$ cat src/rtl/cache_refill_arbiter.sv
// Arbitrates I-cache and D-cache block refills onto one 64-bit memory bus and
// streams the returned beats into the owning cache's fill port.
module cache_refill_arbiter #(
  parameter int unsigned B = 8,
  parameter int unsigned b = 3,
  parameter int unsigned y = 3
) (
  input  logic          clk,
  input  logic          rst_n,
  input  logic          if_miss,
  input  logic [63:0]   if_addr,
  input  logic          d_miss,
  input  logic [63:0]   d_addr,
  output logic          bus_req_valid,
  output logic [63:0]   bus_req_addr,
  input  logic          bus_req_ready,
  input  logic          bus_resp_valid,
  input  logic [63:0]   bus_resp_data,
  output logic          fill_valid,
  output logic          fill_sel,
  output logic [b-1:0]  fill_idx,
  output logic [63:0]   fill_data,
  output logic          fill_done_i,
  output logic          fill_done_d,
  output logic          bus_err
);

  localparam int unsigned OFF      = b + y;
  localparam logic [63:0] BLK_MASK = ~((64'd1 << OFF) - 64'd1);

  typedef enum logic [1:0] {
    S_IDLE,
    S_REQ,
    S_BEAT,
    S_DONE
  } state_t;

  state_t         state_q, state_d;
  logic           owner_q, owner_d;
  logic           last_grant_q, last_grant_d;
  logic [63:0]    addr_q, addr_d;
  logic [b-1:0]   cnt_q, cnt_d;
  logic           err_q, err_d;
  logic           grant;
  logic [63:0]    sel_addr;

  always_ff @(posedge clk or negedge rst_n) begin
    if (!rst_n) begin
      state_q      <= S_IDLE;
      owner_q      <= 1'b0;
      last_grant_q <= 1'b1;
      addr_q       <= '0;
      cnt_q        <= '0;
      err_q        <= 1'b0;
    end else begin
      state_q      <= state_d;
      owner_q      <= owner_d;
      last_grant_q <= last_grant_d;
      addr_q       <= addr_d;
      cnt_q        <= cnt_d;
      err_q        <= err_d;
    end
  end

  always_comb begin
    state_d       = state_q;
    owner_d       = owner_q;
    last_grant_d  = last_grant_q;
    addr_d        = addr_q;
    cnt_d         = cnt_q;
    grant         = 1'b0;
    sel_addr      = '0;
    bus_req_valid = 1'b0;
    fill_valid    = 1'b0;
    fill_data     = '0;
    fill_done_i   = 1'b0;
    fill_done_d   = 1'b0;
    // Beats outside BEAT are dropped but remembered until reset.
    err_d         = err_q | (bus_resp_valid && (state_q != S_BEAT));

    case (state_q)
      S_IDLE: begin
        if (if_miss || d_miss) begin
          grant        = (if_miss && d_miss) ? ~last_grant_q : d_miss;
          sel_addr     = grant ? d_addr : if_addr;
          owner_d      = grant;
          last_grant_d = grant;
          addr_d       = sel_addr & BLK_MASK;
          state_d      = S_REQ;
        end
      end
      S_REQ: begin
        bus_req_valid = 1'b1;
        if (bus_req_ready) begin
          cnt_d   = '0;
          state_d = S_BEAT;
        end
      end
      S_BEAT: begin
        if (bus_resp_valid) begin
          fill_valid = 1'b1;
          fill_data  = bus_resp_data;
          cnt_d      = cnt_q + 1'b1;
          if (cnt_q == b'(B - 1)) begin
            state_d = S_DONE;
          end
        end
      end
      S_DONE: begin
        fill_done_i = ~owner_q;
        fill_done_d = owner_q;
        state_d     = S_IDLE;
      end
      default: state_d = S_IDLE;
    endcase
  end

  assign bus_req_addr = addr_q;
  assign fill_sel     = owner_q;
  assign fill_idx     = cnt_q;
  assign bus_err      = err_q;

endmodule

$ cat config.mk
export PLATFORM = asap7
export DESIGN_NAME = cache_refill_arbiter
export DESIGN_NICKNAME = d
export VERILOG_FILES = /design/src/rtl/cache_refill_arbiter.sv
export SDC_FILE = /design/constraint.sdc
export NUM_CORES = 1
export LEC_CHECK = 0
export BUFFER_PORTS_ARGS = -buffer_cell BUFx4_ASAP7_75t_R
export CAP_MARGIN = 5
export CORE_ASPECT_RATIO = 0.9
export CORE_MARGIN = 1
export CORE_UTILIZATION = 48
export CORNER = TC
export CTS_CLUSTER_DIAMETER = 15
export DETAILED_ROUTE_END_ITERATION = 6
export PLACE_DENSITY = 0.89
export SLEW_MARGIN = 10
export SYNTH_ARGS = -nofsm -noshare
export SYNTH_HDL_FRONTEND = slang
export SYNTH_SLANG_ARGS = --single-unit
$ cat constraint.sdc
# times in ps, capacitances in fF
create_clock -name clk -period 600 [get_ports clk]
set_clock_uncertainty 10 [all_clocks]
set_input_delay 60 -clock clk [delete_from_list [all_inputs] [get_ports clk]]
set_output_delay 60 -clock clk [all_outputs]
set_load 10 [all_outputs]
### Yosys cells after proc, flatten, opt, wreduce, memory -nomap -nowiden

Cells that the tools add are included.

| word-level totals | value |
|---|---|
| input port bits | 198 |
| flip-flop bits (word level) | 66 |

| cells by class | value |
|---|---|
| equal/unequal tests | 9 |
| bitwise operators | 3 |
| $add $sub $neg | 1 |
| mux-type cells | 17 |
| reductions and logical operators | 8 |

Operator list:

| operator | number |
|---|---|
| $mux W64 | 3 |
| $ne A2 B2 Y1 const B | 5 |
| $mux W2 | 4 |
| $pmux W2 S4 | 1 |
| $mux W1 | 6 |
| $mux W3 | 2 |
| $pmux W3 S2 | 1 |
| $eq A2 B2 Y1 const B | 2 |
| $reduce_and A4 Y1 | 1 |
| $add A3 B1 Y3 const B | 1 |
| $eq A3 B3 Y1 const B | 1 |
| $reduce_and A3 Y1 | 1 |
| $eq A2 B1 Y1 const B | 1 |
| $logic_and A1 B1 Y1 | 2 |
| $logic_not A2 Y1 | 1 |
| $not A1 Y1 | 2 |
| $reduce_and A2 Y1 | 1 |
| $reduce_bool A2 Y1 | 1 |
| $logic_or A1 B1 Y1 | 1 |
| $or A1 B1 Y1 | 1 |

### Longest topological paths before layout

Gate-level depths: netlist of run 1.

| logic depth | value |
|---|---|
| depth in word-level cells | 4 |
| gate-level depth with buffers | 7 |
| gate-level depth less buffers | 4 |

### Least setup slack after synthesis of run 1

OpenSTA, ideal clock, no wires.

| timing | value |
|---|---|
| path kind | register to output |
| start point | register state_q[1] |
| end point | output port fill_data[54] |
| arrival | 218.9 ps |
| setup slack | 311.1 ps |
| cell stages (with the launch flop) | 6 |
| cells stage by stage | DFFASRHQNx1 BUFx4f INVx2 AND3x4 BUFx3 AND2x2 |

| between the ends | value |
|---|---|
| longest elaborated chain between the ends | 2 |

RTL lines:

| element | RTL line | source |
|---|---|---|
| from (decl) | 38 | `state_t state_q, state_d;` |
| from (signal assigned) | 56 | `state_q <= state_d;` |
| $eq A2 B2 Y1 | 81 | `case (state_q)` |
| $mux W64 | 81 |  |
| to (decl) | 22 | `output logic [63:0] fill_data,` |

No other way between the ends.

### Worst setup path after layout of run 1

| timing | value |
|---|---|
| start point | register state_q[1] |
| end point | output port fill_data[32] |

Same word-level chain as after synthesis.

==> flow_metrics.tcl, run 1 <==
set metrics [dict create \
    status "finished, final reports clean" \
    rsz0062_at_grt "no" \
    cts_resized 0 \
    place_area_um2 96.1 \
    final_nets 1005 \
    crit_chain "INVx2 > AND3x4 > AND2x2 > BUFx4" \
    diodes 0 \
    fmax_mhz 2400 \
    drive_gt1_share_pct 50.6 \
    ff2ff_path_depth 5 \
    syn_inst 445 \
    num_vias 5684 \
    pre_cts_ws_ps 228 \
    netSwitchingFraction_pct 52.8 \
    remaining_drc_errors 0 \
    relSlewSlack_pct 16.3 \
    report.final.slew_viol_count 0 \
    period_share_pct 69.4 \
    timing.rr.start "state_q[1]$_DFFE_PN0P_" \
    cts_tree "done" \
    synth_compound_area_share_pct 27.1 \
    overflow 0 \
    critPathKind "flip-flop to output port" \
    cts_buffer_depth 2 \
    dieArea_um2 180 \
    ant_nets 0 \
    yosys.area_share.xor_xnor_pct 0 \
    p_per_area_mw_per_mm2 11400 \
    synth.avg_cell_area_um2 0.140 \
    core_um2 126 \
    path_clk_slew_ps 21 \
    track_usage_pct 12.6 \
    ys_ff_latch 66 \
    setup_tns_ps 0 \
    dp_hpwl_um 1550 \
    cts.sinks 66 \
    finalPower_w 0.00111 \
    cp_slowest_stage_delay_ps 97 \
    power_frac_seq_pct 25.4 \
    cts_made_buffers 9 \
    ys_warn_count 1 \
    initialDrtViolationCount 158 \
    setup.worst_path.start_class "flip-flop" \
    fin_crit_ps 416 \
    internal_power_w 0.000524 \
    cts_setup_buffers 0 \
    r2r_slack_ps 227 \
    dr.pass1.iters 4 \
    postCtsHoldBufs 0 \
    tightest_slew_ps 268 \
    avgRoutedWirePerCell_um 2.10 \
    die_h_um 12.8 \
    crit_fanout 69 \
    final_area_um2 97.8 \
    port_buffers 316 \
    synthSimpleGateAreaFrac_pct 20.4 \
    worst_slack_ps 184 \
    yosysUniqueCellTypes 27 \
    grt_start_max_net_pins 70 \
    pwr-share-clk_pct 8.2 \
    syn2layout_area_growth_pct 56.9 \
    critPathCaptureType "output port" \
    row_count 39 \
    h-tree-depth 3 \
    crit_required_ps 530 \
    io_pins 335 \
    clock-root-buffer "BUFx4" \
    mostFrequentLayoutCell "BUFx4" \
    grt_pass1_vias 5742 \
    dp_cells 874 \
    maxCapViolCount 0 \
    finalHoldViolations 0 \
    arrival_ps 346 \
    worstReg2RegEnd "bus_req_addr[21]$_DFFE_PN0P_" \
    final_cell_mix "BUFx4, INVx1, DFFASRHQNx1, TIEHIx1, NAND2x1" \
    hp-class "input pin to asynchronous set/reset pin" \
    setup_viol 0 \
    p_switching_w 0.000587 \
    gp_congestion 0.668 \
    drt-total-wl_um 1870 \
    start_util_pct 49.4 \
    cpMaxStageDelayCell "DFFASRHQNx1" \
    final_cells 890 \
    p_leak_nw 86.8 \
    synth_comb_area_leader "compound AO/OA/AOI/OAI gates" \
    grt_pass1_wl_um 2860 \
    synth-seq-area-share_pct 40.1 \
    fp.dieW_um 14.0 \
    pwr-share-comb_pct 66.4 \
    via_per_inst 6.39 \
    synthAdderAreaFrac_pct 0 \
    peakVddDrop_mv 3.99 \
    netlist_area_um2 62.4 \
    clk_latency_ps 60 \
]
==> layer usage <==
metal / global-route usage [%] / wire length (um) / part of all wire [%] / up-vias
M7: 0 / 0 / 0 / -
M6: 0.491 / 6 / 0.32 / 4
M5: 8.72 / 212 / 11 / 6
M4: 9.95 / 346 / 19 / 201
M3: 22.2 / 789 / 42 / 551
M2: 22.4 / 509 / 27 / 2837
M1: - / - / - / 2085
==> final cells by class <==
cell class	instances	area [um^2]
multi-input combinational	266	29.6
tie	72	3.15
tap	78	2.27
sequential	66	25.0
inverter	71	3.13
fill	625	28.4
timing repair buffer	321	33.0
clock inverter	1	0.0875
clock buffer	15	1.59
==> worst max-delay path by stage <==
stage / startpoint / endpoint / slack (ps) / cells after the start
finish: state_q[1]$_DFFE_PN0P_ / fill_data[32] / 184 / 4
global route: state_q[1]$_DFFE_PN0P_ / fill_data[0] / 169 / 4
CTS: state_q[1]$_DFFE_PN0P_ / fill_data[22] / 187 / 4
detailed placement: d_miss / bus_req_addr[21]$_DFFE_PN0P_ / 228 / 5
global placement: d_miss / bus_req_addr[26]$_DFFE_PN0P_ / 232 / 5
floorplan: state_q[1]$_DFFE_PN0P_ / fill_data[54] / 311 / 5
==> power by group through the flow <==
stage	registers (W)	clock network (W)	logic (W)
finish	0.000282	0.0000913	0.000738
global route	0.000286	0.0000967	0.000762
global placement	0.000284	0	0.000733
CTS	0.000282	0.0000921	0.000741
floorplan	0.000277	0	0.000574
detailed placement	0.000287	0	0.000739
==> cells in the mapped netlist <==
master        n  share of area, %
AOI221x1      1              0.33
DFFASRHQNx1  66                40
AOI22x1      58                14
TIELOx1       1             0.070
OR5x1         1              0.19
BUFx12f       5               2.1
BUFx3         7              0.98
BUFx2        17               2.0
NAND2x1      59               8.3
AND2x4       11               2.6
AO32x1        2              0.37
AOI211x1      1              0.28
AND3x1        3              0.42
AOI21x1      58                11
AO21x1        3              0.42
OA21x2        2              0.33
OR3x1         3              0.42
OAI21x1       4              0.75
OR4x1         1              0.16
AND2x2       57               8.0
OA211x2       1              0.19
INVx1        69               4.8
AND3x4        1              0.33
BUFx6f        3              0.70
TIEHIx1       1             0.070
BUFx4f        8               1.5
INVx2         2              0.19
==> critical path, delay by kind of cell, from the launching register on <==
kind / cells / cell delay [ps]
buffers and inverters: 2 / 59
DFF: 1 / 97
and+or+nand+nor: 2 / 117
==> sequential cells by signal (all words and copies together), names as in the netlist <==
register      count
bus_err           1
bus_req_addr     58
last_grant_q      1
fill_sel          1
fill_idx          3
state_q           2
==> cells by family after synthesis <==
| group | count (synthesis) |
|---|---|
| compound gates | 130 |
| buf+inv | 111 |
| flops | 66 |
| other cells | 2 |
| simple gates | 136 |
==> stage by stage <==
stage,utilization (%),hold slack (ps)
finish,77.5,8.50
global route,77.5,5.56
CTS,77.5,15.6
detailed placement,76.2,46.5
global placement,76.2,46.0
floorplan,-,23.3
Note: power is estimated with default switching activity, not from simulation.
==> run 2: changes to the inputs <==
--- a/config.mk
+++ b/config.mk
@@ -5,15 +5,16 @@
 export SDC_FILE = /design/constraint.sdc
 export NUM_CORES = 1
 export LEC_CHECK = 0
+export ABC_AREA = 1
 export BUFFER_PORTS_ARGS = -buffer_cell BUFx4_ASAP7_75t_R
 export CAP_MARGIN = 5
 export CORE_ASPECT_RATIO = 0.9
 export CORE_MARGIN = 1
-export CORE_UTILIZATION = 48
+export CORE_UTILIZATION = 45
 export CORNER = TC
 export CTS_CLUSTER_DIAMETER = 15
 export DETAILED_ROUTE_END_ITERATION = 6
-export PLACE_DENSITY = 0.89
+export PLACE_DENSITY = 0.83
 export SLEW_MARGIN = 10
 export SYNTH_ARGS = -nofsm -noshare
 export SYNTH_HDL_FRONTEND = slang
==> constraint.sdc (replaced) <==
# times in ps, capacitances in fF
create_clock -name clk -period 390 [get_ports clk]
set_clock_uncertainty 10 [all_clocks]
set_input_delay 39 -clock clk [delete_from_list [all_inputs] [get_ports clk]]
set_output_delay 39 -clock clk [all_outputs]
set_load 10 [all_outputs]
==> flow_metrics.tcl, run 2 <==
set metrics [dict create \
    clk_latency_ps 62 \
    via_per_inst 6.14 \
    ff2ff_path_depth 6 \
    cts_tree "done" \
    ys_ff_latch 66 \
    status "finished, final reports clean" \
    syn_inst 516 \
    crit_start "state_q[0]$_DFFE_PN0P_" \
    final_cell_mix "BUFx4, OAI21x1, BUFx2" \
    port_buffers 316 \
    dp_cells 946 \
    r2r_slack_ps 76 \
    peakVddDrop_mv 6.86 \
    dieArea_um2 197 \
    gp_congestion 0.583 \
    core_um2 140 \
    grt_start_max_net_pins 68 \
    netlist_area_um2 65.1 \
    clock-root-buffer "BUFx4" \
    critPathCaptureType "output port" \
    arrival_ps 323 \
    regArea_um2 25.0 \
    cts_buffer_depth 2 \
    worstReg2RegEnd "bus_req_addr[39]$_DFFE_PN0P_" \
    synthTopCellsByArea "DFFASRHQNx1, OAI21x1, AND3x1" \
    syn2layout_area_growth_pct 69.4 \
    ys_warn_count 1 \
    grt_pass1_vias 6481 \
    start_util_pct 46.6 \
    synth.avg_cell_area_um2 0.126 \
    finalPower_w 0.00198 \
    setup_viol 0 \
    tightest_slew_ps 178 \
    grt_pass1_wl_um 3300 \
    mostFrequentLayoutCell "BUFx4" \
    h-tree-depth 3 \
    remaining_drc_errors 0 \
    p_leak_nw 92.7 \
    overflow 0 \
    p_per_area_mw_per_mm2 18000 \
    cts.sinks 66 \
    relSlewSlack_pct 44.3 \
    avgRoutedWirePerCell_um 2.01 \
    largest_reg_flops 58 \
    n_fill_cell 677 \
    fin_crit_ps 372 \
    dr.pass1.iters 4 \
    finalHoldViolations 0 \
    fmax_mhz 2690 \
    initialDrtViolationCount 189 \
    rsz0062_at_grt "no" \
    crit_required_ps 341 \
    synthFlopType "DFFASRHQNx1" \
    final_cells 1079 \
    track_usage_pct 13.2 \
    yosysUniqueCellTypes 23 \
    postCtsHoldBufs 117 \
    timing.rr.start "state_q[1]$_DFFE_PN0P_" \
    crit_fanout 53 \
    final_nets 1190 \
    hp-class "input pin to asynchronous set/reset pin" \
    cts_resized 0 \
    cts_made_buffers 9 \
    ant_nets 0 \
    yosysTopAreaCell "DFFASRHQNx1" \
    io_pins 335 \
    num_vias 6626 \
    period_share_pct 95.5 \
    dp_hpwl_um 1610 \
    cts_setup_buffers 0 \
    drive_gt1_share_pct 46.6 \
    report.final.slew_viol_count 0 \
    fp.dieW_um 14.7 \
    diodes 0 \
    row_count 41 \
    yosys.area.top_type_share_pct 38.4 \
    setup_tns_ps 0 \
    path_clk_slew_ps 21 \
    yosysMostFrequentCell "OAI21x1" \
    synthTopCellsByCount "OAI21x1, INVx1, AND3x1" \
    setup.worst_path.start_class "flip-flop" \
    maxCapViolCount 0 \
    drt-total-wl_um 2170 \
    multiInputGateArea_um2 33.1 \
    die_h_um 13.4 \
    synth-async-reset-ratio_pct 100 \
    critPathKind "flip-flop to output port" \
    synth-seq-area-share_pct 38.4 \
]
## run 2: final cells by class
class	instances	share of cell area [%]
clock buffer	15	1.44
clock inverter	1	0.0793
inverter	72	2.91
multi-input combinational	330	30.0
sequential	66	22.7
tap	82	2.17
tie	72	2.85
timing repair buffer	441	37.9
## run 2: worst max-delay path by stage
stage                                     to
floorplan                      fill_data[53]
global placement               fill_data[35]
detailed placement  last_grant_q$_DFFE_PN1P_
CTS                            fill_data[35]
global route                   fill_data[35]
finish                         fill_data[40]
## run 2: kinds of logic after synthesis
kind of cell / count (synthesis) / share of synthesized area, %
buf+inv: 118 / 10.6
flops: 66 / 38.4
xor+xnor: 1 / 0.246
compound gates: 127 / 22.9
simple gates: 202 / 27.8
other cells: 2 / 0.134
## run 2: where the power goes
part           internal (W)  switching (W)
sequential         0.000343      0.0000380
combinational      0.000517       0.000941
clock             0.0000717      0.0000705
## run 2: worst max-delay path, cell delays in order (launching register included)
cell and delay [ps]:
DFFASRHQNx1 74, INVx2 27, NOR2x1 30, BUFx6f 46, AND3x1 37, BUFx4 36
## run 2: stage by stage
step	area (um^2)	hold WS, ps	util [%]	worst slack (ps)
after floorplan	68.2	2.33	-	91.6
final	110	4.60	78.9	17.7
after global routing	110	5.68	78.9	8.07
after global placement	100	46.6	71.6	95.0
after detailed placement	100	48.0	71.6	94.2
after CTS	110	8.60	78.9	21.9
## run 2: routing by layer
layer | GRT usage (%) | wire [um]
M2 | 25.2 | 641
M3 | 26.9 | 1040
M4 | 7.96 | 360
M5 | 4.86 | 120
M6 | 0 | 0
M7 | 0 | 0
